`src/rtl/iic_arb_pkg.sv`:
```
// Shared definitions for the I2C master arbiter: FSM encoding, field widths
// and the default wait-state timeout.
package iic_arb_pkg;

    localparam int ADDR_W          = 8;
    localparam int REG_W           = 16;
    localparam int DATA_W          = 8;
    localparam int TIMEOUT_CYC_DEF = 100000;

    typedef enum logic [2:0] {
        ST_IDLE      = 3'd0,
        ST_START     = 3'd1,
        ST_WAIT_BUSY = 3'd2,
        ST_WAIT_DONE = 3'd3,
        ST_COMPLETE  = 3'd4
    } arb_state_t;

    // Width of a requester index; never narrower than one bit.
    function automatic int idx_width(input int n);
        return (n > 1) ? $clog2(n) : 1;
    endfunction

endpackage

```
`src/rtl/rr_arbiter.sv`:
```
// Combinational round-robin picker: scans the request vector starting at
// the pointer index, wrapping around, and returns the first active request
// as a one-hot grant together with its index.
module rr_arbiter #(
    parameter int N     = 3,
    parameter int IDX_W = 2
) (
    input  logic [N-1:0]     req,
    input  logic [IDX_W-1:0] ptr,
    output logic [N-1:0]     gnt,
    output logic [IDX_W-1:0] idx,
    output logic             valid
);

    // Walk N candidates from ptr upward; the first requester found wins.
    always_comb begin
        int               cand;
        logic [IDX_W-1:0] cand_idx;
        gnt      = '0;
        idx      = '0;
        valid    = 1'b0;
        cand     = 0;
        cand_idx = '0;
        for (int off = 0; off < N; off++) begin
            cand = int'(ptr) + off;
            if (cand >= N) begin
                cand = cand - N;
            end
            cand_idx = IDX_W'(cand);
            if (!valid && req[cand_idx]) begin
                valid         = 1'b1;
                idx           = cand_idx;
                gnt[cand_idx] = 1'b1;
            end
        end
    end

endmodule

```
`src/rtl/iic_master_arbiter.sv`:
```
// Shares one I2C master among NUM_REQ requesters. A round-robin pick in IDLE
// latches the winner's command, pulses start_en, follows the master's busy
// handshake (bounded by a per-state timeout) and returns done/err/rdata to
// the granted requester.
module iic_master_arbiter
    import iic_arb_pkg::*;
#(
    parameter int NUM_REQ     = 3,
    parameter int TIMEOUT_CYC = TIMEOUT_CYC_DEF
) (
    input  logic                      clk_i,
    input  logic                      rst_n,
    input  logic [NUM_REQ-1:0]        req_i,
    input  logic [NUM_REQ-1:0]        rd_i,
    input  logic [NUM_REQ*ADDR_W-1:0] dev_addr_i,
    input  logic [NUM_REQ*REG_W-1:0]  reg_addr_i,
    input  logic [NUM_REQ*DATA_W-1:0] wdata_i,
    output logic [NUM_REQ-1:0]        gnt_o,
    output logic [NUM_REQ-1:0]        done_o,
    output logic [NUM_REQ-1:0]        err_o,
    output logic [DATA_W-1:0]         rdata_o,
    output logic                      start_en,
    output logic                      wr_rd_flag,
    output logic [ADDR_W-1:0]         i2c_device_addr,
    output logic [REG_W-1:0]          register,
    output logic [DATA_W-1:0]         data_byte,
    input  logic                      busy,
    input  logic                      err,
    input  logic [DATA_W-1:0]         rd_byte
);

    localparam int               IDX_W    = idx_width(NUM_REQ);
    localparam int               CNT_W    = $clog2(TIMEOUT_CYC + 1);
    localparam logic [CNT_W-1:0] CNT_LAST = CNT_W'(TIMEOUT_CYC - 1);
    localparam logic [IDX_W-1:0] IDX_LAST = IDX_W'(NUM_REQ - 1);

    arb_state_t           state_reg, state_next;
    logic [IDX_W-1:0]     ptr_reg;
    logic [IDX_W-1:0]     idx_reg;
    logic [NUM_REQ-1:0]   gnt_reg;
    logic [CNT_W-1:0]     cnt_reg;
    logic                 err_flag_reg;
    logic [DATA_W-1:0]    rdata_reg;
    logic                 wr_rd_reg;
    logic [ADDR_W-1:0]    dev_reg;
    logic [REG_W-1:0]     regaddr_reg;
    logic [DATA_W-1:0]    wdata_reg;

    logic [NUM_REQ-1:0]   pick_gnt;
    logic [IDX_W-1:0]     pick_idx;
    logic                 pick_valid;
    logic                 in_wait;
    logic                 timeout;
    logic                 complete;

    logic [ADDR_W-1:0]    dev_arr  [NUM_REQ];
    logic [REG_W-1:0]     reg_arr  [NUM_REQ];
    logic [DATA_W-1:0]    wdat_arr [NUM_REQ];

    // Unpack the flat per-requester command buses into indexable arrays.
    genvar gi;
    generate
        for (gi = 0; gi < NUM_REQ; gi++) begin : g_unpack
            assign dev_arr[gi]  = dev_addr_i[gi*ADDR_W +: ADDR_W];
            assign reg_arr[gi]  = reg_addr_i[gi*REG_W +: REG_W];
            assign wdat_arr[gi] = wdata_i[gi*DATA_W +: DATA_W];
        end
    endgenerate

    rr_arbiter #(
        .N     (NUM_REQ),
        .IDX_W (IDX_W)
    ) u_rr (
        .req   (req_i),
        .ptr   (ptr_reg),
        .gnt   (pick_gnt),
        .idx   (pick_idx),
        .valid (pick_valid)
    );

    assign in_wait  = (state_reg == ST_WAIT_BUSY) || (state_reg == ST_WAIT_DONE);
    assign timeout  = in_wait && (cnt_reg == CNT_LAST);
    assign complete = (state_reg == ST_COMPLETE);

    // Next-state logic; the timeout outranks the busy handshake.
    always_comb begin
        state_next = state_reg;
        case (state_reg)
            ST_IDLE:      if (pick_valid) state_next = ST_START;
            ST_START:     state_next = ST_WAIT_BUSY;
            ST_WAIT_BUSY: begin
                if (timeout)   state_next = ST_COMPLETE;
                else if (busy) state_next = ST_WAIT_DONE;
            end
            ST_WAIT_DONE: begin
                if (timeout || !busy) state_next = ST_COMPLETE;
            end
            ST_COMPLETE:  state_next = ST_IDLE;
            default:      state_next = ST_IDLE;
        endcase
    end

    // State register.
    always_ff @(posedge clk_i or negedge rst_n) begin
        if (!rst_n) state_reg <= ST_IDLE;
        else        state_reg <= state_next;
    end

    // Wait-state cycle counter: restarts on every state change.
    always_ff @(posedge clk_i or negedge rst_n) begin
        if (!rst_n)                      cnt_reg <= '0;
        else if (state_next != state_reg) cnt_reg <= '0;
        else if (in_wait)                cnt_reg <= cnt_reg + CNT_W'(1);
    end

    // Grant, command latch, sticky error, read capture and pointer update.
    always_ff @(posedge clk_i or negedge rst_n) begin
        if (!rst_n) begin
            gnt_reg      <= '0;
            idx_reg      <= '0;
            ptr_reg      <= '0;
            err_flag_reg <= 1'b0;
            rdata_reg    <= 8'h00;
            wr_rd_reg    <= 1'b0;
            dev_reg      <= 8'h00;
            regaddr_reg  <= 16'hFFFF;
            wdata_reg    <= 8'hFF;
        end else begin
            if (state_reg == ST_IDLE && pick_valid) begin
                gnt_reg      <= pick_gnt;
                idx_reg      <= pick_idx;
                err_flag_reg <= 1'b0;
                wr_rd_reg    <= rd_i[pick_idx];
                dev_reg      <= dev_arr[pick_idx];
                regaddr_reg  <= reg_arr[pick_idx];
                wdata_reg    <= wdat_arr[pick_idx];
            end
            if (in_wait && (err || timeout)) begin
                err_flag_reg <= 1'b1;
            end
            if (in_wait && state_next == ST_COMPLETE && wr_rd_reg) begin
                rdata_reg <= rd_byte;
            end
            if (complete) begin
                gnt_reg <= '0;
                ptr_reg <= (idx_reg == IDX_LAST) ? '0 : idx_reg + IDX_W'(1);
            end
        end
    end

    assign gnt_o           = gnt_reg;
    assign done_o          = complete ? gnt_reg : '0;
    assign err_o           = (complete && err_flag_reg) ? gnt_reg : '0;
    assign rdata_o         = rdata_reg;
    assign start_en        = (state_reg == ST_START);
    assign wr_rd_flag      = wr_rd_reg;
    assign i2c_device_addr = dev_reg;
    assign register        = regaddr_reg;
    assign data_byte       = wdata_reg;

endmodule

```
`config.mk`:
```
export PLATFORM = ihp-sg13g2
export DESIGN_NAME = iic_master_arbiter
export DESIGN_NICKNAME = d
export VERILOG_FILES = /design/src/rtl/iic_arb_pkg.sv /design/src/rtl/rr_arbiter.sv /design/src/rtl/iic_master_arbiter.sv
export SDC_FILE = /design/constraint.sdc
export NUM_CORES = 1
export LEC_CHECK = 0
export ABC_AREA = 1
export BUFFER_PORTS_ARGS = -buffer_cell sg13g2_buf_2
export CORE_ASPECT_RATIO = 1.5
export CORE_MARGIN = 20
export CORE_UTILIZATION = 55
export CTS_BUF_LIST = sg13g2_buf_16
export CTS_CLUSTER_SIZE = 8
export DETAILED_ROUTE_END_ITERATION = 16
export PLACE_DENSITY = 0.94
export SETUP_SLACK_MARGIN = 0.5
export SKIP_CTS_REPAIR_TIMING = 1
export SYNTH_ARGS = -nofsm -noshare
export SYNTH_HDL_FRONTEND = slang
export SYNTH_HIERARCHICAL = 1
export SYNTH_SLANG_ARGS = --single-unit
```
`constraint.sdc`:
```
create_clock -name clk_i -period 2.6 [get_ports clk_i]
set_input_delay 0.13 -clock clk_i [delete_from_list [all_inputs] [get_ports clk_i]]
set_output_delay 0.13 -clock clk_i [all_outputs]
set_load 0.01 [all_outputs]
```
==> results of run 1 <==
-- through the flow --
stage | std cells | total power (uW) | setup slack [ns]
final | 703 | 5590 | 0.650
after global routing | 703 | 5870 | 0.491
after CTS | 703 | 5560 | 0.592
after detailed placement | 675 | 4150 | 0.620
after global placement | 675 | 4050 | 0.805
after floorplan | 492 | 3420 | 0.980
-- where the power goes --
| part | switching, uW | internal [uW] | total [uW] |
|---|---|---|---|
| Combinational | 1330 | 801 | 2130 |
| Clock | 383 | 954 | 1340 |
| Sequential | 119 | 2010 | 2130 |
-- worst register-to-register path, stage delays in order (launching register included) --
cell and delay (ns):
dfrbpq_1 0.21, inv_1 0.07, nand2_2 0.05, inv_1 0.08
nand2_1 0.09, nand3_1 0.20, nor2_2 0.10, nand3_1 0.08
nand2b_1 0.13, inv_1 0.09, nor2_2 0.13, buf_2 0.15
buf_2 0.12, buf_1 0.14, nand2_1 0.09, nand3_1 0.07
o21ai_1 0.05
-- cell usage after synthesis (all sizes together) --
cell    number
nand2       73
inv         72
dfrbpq      69
o21ai       53
nor2        50
nand3       44
a21oi       32
buf         23
nand2b      20
mux2        17
nor2b        9
xnor2        9
a22oi        8
nor3         8
a21o         2
xor2         2
nand3b       1
-- cell families after synthesis --
| logic type | Yosys count | synth area share (%) |
|---|---|---|
| compound gates | 95 | 12.6 |
| xor+xnor | 11 | 2.27 |
| buf+inv | 95 | 8.29 |
| flops | 69 | 48.1 |
| mux | 17 | 4.39 |
| simple gates | 205 | 24.4 |
-- layer usage --
metal	wire length, um	vias to the layer above	global-route usage, %
Metal5	107	-	0
Metal4	1370	10	0.547
Metal3	8120	283	16.5
Metal2	9680	1935	30.0
Metal1	-	2053	-
-- worst min-delay path by stage --
stage	start	slack (ns)	to
after detailed placement	i2c_device_addr[5]	0.29	i2c_device_addr[5]
after CTS	rd_byte[0]	0.1	rdata_o[0]
after global routing	rd_byte[0]	0.09	rdata_o[0]
final	rd_byte[0]	0.11	rdata_o[0]
after floorplan	rst_n	0.23	cnt_reg[0]
after global placement	data_byte[1]	0.29	data_byte[1]
-- cell type report --
| cell class | count | area (um2) |
|---|---|---|
| Sequential cell | 69 | 3380 |
| Timing Repair Buffer | 206 | 1800 |
| Inverter | 72 | 403 |
| Fill cell | 458 | 2650 |
| Multi-Input combinational cell | 328 | 3070 |
| Clock buffer | 17 | 771 |
| Clock inverter | 11 | 59.9 |
==> metrics, run 1 <==
WL final=~19000 um; CP delay by family, top=simple AND/OR/NAND/NOR gates; Static Leak=approximately 0.25 uW; final setup fails=0; most common cell after layout, fill and taps aside=buf_2; Critical Path End Type=flop; H-tree levels=4; final hold viol count=0; floorplan core area=~12000 um2; area growth from synthesis to layout=34.9%; final hold slack=~0.11 ns; period utilization=between 70% and 80%; fin. max-slew vios=0; Setup TNS Final=0 ns; initial core utilization=between 50% and 60%; Num CTS Buffers=17; most frequent cells in the layout=buf_2 (166), inv_1 (81), dfrbpq_1 (69), nand2_1 (62), o21ai_1 (53); Synth top area share=around 48%; r2r worst-path depth=16; hold path depth=2; leading area contributor after synthesis=dfrbpq_1; placed cell areas=just under 9000 um2; Antenna Nets Post-Route=0; critical path fanouts, max=7; clk sinks=69; Buf/Inv on CP=6; Slew HR=roughly nine tenths; Die X=about 130 um; global-route wire length before repair=29000 um; f_max=just over 500 MHz; synth warn=4; startpoint types=flop; ranking of synthesized cells by area=dfrbpq_1 (48%), o21ai_1 (6.8%), nand2_1 (6.5%), nand3_1 (5.7%), inv_1 (5.4%); Distinct cells, synth=23; syn_nets=606; RSZ-0062 raised after global routing=yes; Clock Skews=0.0136 ns; Ant. Diodes=0; RR Endpoint=register[11]; Tapcell Cnt=0; CTS tree=built; Cell Area, Synth=about 7000 um2; Final Util=78.2%; Post-DP HPWL=roughly 15000 um; slowest cell delay on critical path=roughly 0.21 ns; Skew-Pair Late Insertion Delay=around 0.22 ns; register bit total from synthesis=69; CP Capture Point=register[11]; number of max-cap violations=0; # rows=35; Max VDD drop=9640 uV; HP Class=in -> reg; status=complete, but fails checks; share of cells above drive strength 1=about 29%; vias per std cell=a little over 6; Levels on crit path=16; synthesized instance count=slightly below 500; Worst EP arrival=around 2.1 ns; Worst Tran Pin Value=between 0.2 and 0.25 ns; DR pass1 iterations=5; largest net degree at the start of global routing=17; CP required=around 2.7 ns; crit path from=ptr_reg[1]; critical path class=reg -> reg; DIE HEIGHT=178 um; Initial DRC Count=roughly 430; clock root buffer=buf_16; critical path cell sequence=inv_1 > nand2_2 > inv_1 > nand2_1 > nand3_1 > nor2_2 > nand3_1 > nand2b_1 > inv_1 > nor2_2 > buf_2 > buf_2 > buf_1 > nand2_1 > nand3_1 > o21ai_1; vias in the first global route=~4000; pwr/cell area=590 nW/um2; sequential area share after synthesis=48.1%; failing checks=fanout limit; slowest CP cell=dfrbpq_1; FF-to-FF Start=ptr_reg[1]; PortBufs=164; Reg clk slew, reported paths=0.02 ns; global placer's final weighted congestion=between 0.6 and 0.7; top-level port count=roughly 170; drt drc=0; DR vias=between 4000 and 5000; Bufs on Longest Clock Path=2; number of flip-flops in the largest register=17; global router's overall resource usage=a little under an eighth; R2R Setup Slk=0.65 ns; max-fanout violation count=1; final instance area=9480 um2; minimum clock period=between 1.5 and 2 ns; initial antenna violation count=0; die area=between 20000 and 25000 um2; nets=808; grt ovf=0; per-cell routed wire length=27.4 um; Mean Syn Cell Area=roughly 14 um2
No activity file was read; power rests on OpenSTA's default activity.
==> inputs of run 2 (changes only) <==
Settings changed: CORE_UTILIZATION 55 to 46, PLACE_DENSITY 0.94 to 0.85.
Clock period 2.6 ns to 1.75 ns, I/O delays scaled along.
==> metrics, run 2 (same netlist as run 1, synthesis figures left out) <==
number of max-cap violations=0; clock network power share=between 20% and 30%; final cell count without fillers=~760; initial antenna violation count=0; # rows=39; Clock Skews=0.00905 ns; PortBufs=between 150 and 200; minimum clock period=1.69 ns; worst setup margin=~0.062 ns; Multi-input gate area=roughly 3200 um2; final hold slack=a little over 0.07 ns; clock root buffer=buf_16; HP Class=in -> reg; critical path class=reg -> reg; Antenna Nets Post-Route=0; pwr/cell area=~900 nW/um2; Reg power frac=33.1%; Die X=141 um; per-cell routed wire length=approximately 30 um; share of cells above drive strength 1=between 30% and 40%; WL final=between 20000 and 25000 um; most common cell after layout, fill and taps aside=buf_2; Max VDD drop=about 16000 uV; floorplan core area=roughly 15000 um2; RSZ-0062 raised after global routing=yes; global-route wire length before repair=between 20000 and 30000 um; CP most frequent cell=buf_8; Initial DRC Count=just under 400; Critical Path End Type=flop; Power, Total=just under 10000 uW; DR pass1 iterations=5; slowest CP cell=dfrbpq_2; drt drc=0; H-tree levels=4; die area=roughly 27000 um2; pre-CTS setup slack=-0.00719 ns; nets=approximately 870; Bufs on Longest Clock Path=2; Reg clk slew, reported paths=0.02 ns; Ant. Diodes=0; global placer's final weighted congestion=around 0.65; Skew-Pair Late Insertion Delay=~0.21 ns; Buf/Inv on CP=4; period utilization=between 90% and 100%; P_sw=3130 uW; initial core utilization=between 40 and 50%; Static Leak=between 0.3 and 0.4 uW; Slew HR=between 90 and 100%; DIE HEIGHT=around 190 um; CP delay by family, top=simple AND/OR/NAND/NOR gates; slowest cell delay on critical path=0.21 ns; startpoint types=flop; flip-flop and latch area=~3400 um2; status=complete, but fails checks; critical path cell sequence=xnor2_1 > nand2_2 > nand3_1 > buf_4 > nand3b_1 > nand2_2 > buf_8 > buf_8 > buf_8 > a21oi_1 > o21ai_1 > nand3_1 > o21ai_1; area growth from synthesis to layout=49.6%; most frequent cells in the layout=buf_2 (174), inv_1 (75), buf_1 (70), dfrbpq_1 (61), o21ai_1 (53); grt ovf=0; Setup TNS Final=0 ns; critical path fanouts, max=8; top-level port count=165; CTS tree=built; largest net degree at the start of global routing=17; final setup fails=0; Gate power share=between 40 and 50%; fin. max-slew vios=0; vias per std cell=just over 6; DR vias=~4700; Sw Ratio=roughly a third; failing checks=fanout limit; max-fanout violation count=1; Post-DP HPWL=14800 um; internal power=6510 uW; CP required=1.81 ns; f_max=roughly 590 MHz; final hold viol count=0; Cell Count Post-Placement=686; Worst EP arrival=1.75 ns; # fillers=598; vias in the first global route=around 4000; Tapcell Cnt=0; Num CTS Buffers=17; Worst Tran Pin Value=around 0.25 ns; number of flip-flops in the largest register=17; global router's overall resource usage=around 9.3%; clk sinks=69
[run 2: cell types whose count changed in the layout (fill, tap and decap cells not counted), sizes merged]
cell and change:
buf +60
[run 2: power groups by stage]
stage               combinational [uW]  clock, uW  sequential, uW
floorplan                         2130          0            3180
finish                            4440       2010            3190
global placement                  3110          0            3150
global route                      4760       2080            3230
CTS                               3260       1990            3170
detailed placement                3220          0            3180
[run 2: final cells by class]
type	instances	area share, %
inverters	72	4.11
clock buffers	17	7.34
clock inverters	11	0.570
flip-flops and latches	69	32.3
multi-input cells	328	30.4
repair buffers	266	25.3
[run 2: worst reg2reg max path, stage delays in order, from the launching register on]
cell	delay, ns
dfrbpq_2	0.21
xnor2_1	0.18
nand2_2	0.07
nand3_1	0.12
buf_4	0.11
nand3b_1	0.15
nand2_2	0.07
buf_8	0.10
buf_8	0.09
buf_8	0.08
a21oi_1	0.06
o21ai_1	0.07
nand3_1	0.14
o21ai_1	0.08
[run 2: final timing paths]
path	endpoint	slack, ns	start	cells past startpoint
min in group asynchronous	register[13]	0.10	rst_n	1
min reg2reg	i2c_device_addr[3]	0.30	i2c_device_addr[3]	2
max	register[12]	0.06	ptr_reg[0]	13
min	rdata_o[0]	0.07	rd_byte[0]	2
max in group asynchronous	data_byte[0]	1.11	rst_n	3
max reg2reg	register[12]	0.06	ptr_reg[0]	13
[run 2: routing by layer]
metal / wire, um / GRT usage, % / vias to the layer above
Metal5: 40 / 0 / -
Metal4: 2060 / 0.296 / 2
Metal3: 9190 / 15.1 / 328
Metal2: 11100 / 22.6 / 2169
Metal1: - / - / 2171
[run 2: metrics by stage]
stage               util, %  instance area, um2
finish                 71.1               10500
global route           71.1               10500
CTS                    65.1                9630
detailed placement     59.5                8800
global placement       59.5                8800
floorplan                 -                7140
==> inputs of run 3 (changes only) <==
Settings changed: CORE_ASPECT_RATIO 1.5 to 1.25.
==> metrics, run 3 (same netlist as run 1, synthesis figures left out) <==
Setup TNS Final=0 ns; vias per std cell=~5.7; startpoint types=flop; DR pass1 iterations=6; slowest cell delay on critical path=around 0.21 ns; WL final=between 15000 and 20000 um; Buf/Inv on CP=6; critical path cell sequence=xnor2_1 > buf_2 > nand2_2 > nand3_1 > buf_4 > nor3_2 > nor2b_1 > nand2_2 > buf_8 > buf_16 > buf_2 > buf_8 > o21ai_1 > nand3_1 > o21ai_1; largest net degree at the start of global routing=17; global router's overall resource usage=under 10%; die area=around 27000 um2; minimum clock period=1.71 ns; CTS tree=built; Skew-Pair Late Insertion Delay=~0.22 ns; drt drc=0; DR vias=around 4300; share of cells above drive strength 1=between 30% and 40%; nets=860; Metal2 WL=10800 um; final hold viol count=0; Reg clk slew, reported paths=0.02 ns; Slew HR=about nine tenths; Post-DP HPWL=between 10000 and 15000 um; Critical Path End Type=flop; initial core utilization=48.3%; Final Util=approximately 70%; CP required=~1.8 ns; Bufs on Longest Clock Path=2; f_max=around 580 MHz; DIE HEIGHT=~180 um; Tapcell Cnt=0; most frequent cells in the layout=buf_2 (169), inv_1 (78), buf_1 (65), dfrbpq_1 (63), o21ai_1 (53); r2r worst-path depth=15; grt ovf=0; slowest CP cell=dfrbpq_2; Static Leak=roughly 0.36 uW; Antenna Nets Post-Route=0; initial antenna violation count=0; fin. max-slew vios=0; top-level port count=around 170; critical path fanouts, max=7; max-fanout violation count=1; clock root buffer=buf_16; status=complete, but fails checks; Num CTS Buffers=17; # rows=35; Die X=approximately 150 um; CP delay by family, top=buffers and inverters; Max VDD drop=approximately 12000 uV; global placer's final weighted congestion=0.626; number of max-cap violations=0; vias in the first global route=about 4100; Ant. Diodes=0; period utilization=slightly below 100%; final setup fails=0; H-tree levels=4; clk sinks=69; Metal3 WL post-DR=between 8000 and 9000 um; PortBufs=approximately 160; critical path class=reg -> reg; Worst Tran Pin Value=0.248 ns; area growth from synthesis to layout=48.9%; worst setup margin=approximately 0.04 ns; floorplan core area=roughly 15000 um2; hold path depth=2; # fillers=approximately 610; per-cell routed wire length=roughly 26 um; Levels on crit path=15; RSZ-0062 raised after global routing=yes; global-route wire length before repair=27200 um; pwr/cell area=about 900 nW/um2; pre-CTS setup slack=-0.000751 ns; HP Class=in -> reg; failing checks=fanout limit; number of flip-flops in the largest register=17; most common cell after layout, fill and taps aside=buf_2; Clock Skews=0.0146 ns; Metal4 WL=~910 um; Initial DRC Count=between 300 and 400; Worst EP arrival=between 1.5 and 2 ns
[run 3: changes by cell type in the layout (fill, tap and decap cells not counted), sizes merged]
cell / previous run / this run
buf: 283 / 275
[run 3: area by class of cell]
class                           count  area [um2]  area share, %
Timing Repair Buffer              258        2610           24.9
Clock buffer                       17         771           7.37
Multi-Input combinational cell    328        3210           30.7
Clock inverter                     11        59.9          0.572
Sequential cell                    69        3390           32.4
Inverter                           72         419           4.01
[run 3: per-layer routing]
| metal | global-route usage [%] | vias to the layer above | part of all wire [%] |
|---|---|---|---|
| Metal5 | 0 | - | 0 |
| Metal4 | 0 | 0 | 4.6 |
| Metal3 | 14.3 | 166 | 41 |
| Metal2 | 22.7 | 2009 | 54 |
| Metal1 | - | 2157 | - |
[run 3: power breakdown]
part	switching, uW	total [uW]	internal, uW
clock network	557	1970	1420
registers	178	3170	2990
logic	2260	4360	2110
total	2990	9510	6510
[run 3: worst paths after layout]
check / from / end / slack, ns
max reg2reg: ptr_reg[0] / register[8] / 0.04
min in group asynchronous: rst_n / register[3] / 0.12
min: rd_byte[4] / rdata_o[4] / 0.07
max in group asynchronous: rst_n / data_byte[7] / 1.09
min reg2reg: register[12] / register[12] / 0.30
max: ptr_reg[0] / register[8] / 0.04
[run 3: per-stage QoR]
stage | cell area, um2 | hold WS [ns] | total power, uW | cells
global route | 10500 | 0.0330 | 9950 | 755
finish | 10500 | 0.0672 | 9510 | 755
global placement | 8710 | 0.281 | 6140 | 679
CTS | 9550 | 0.0519 | 8270 | 707
floorplan | 7140 | 0.185 | 5300 | 492
detailed placement | 8710 | 0.283 | 6270 | 679
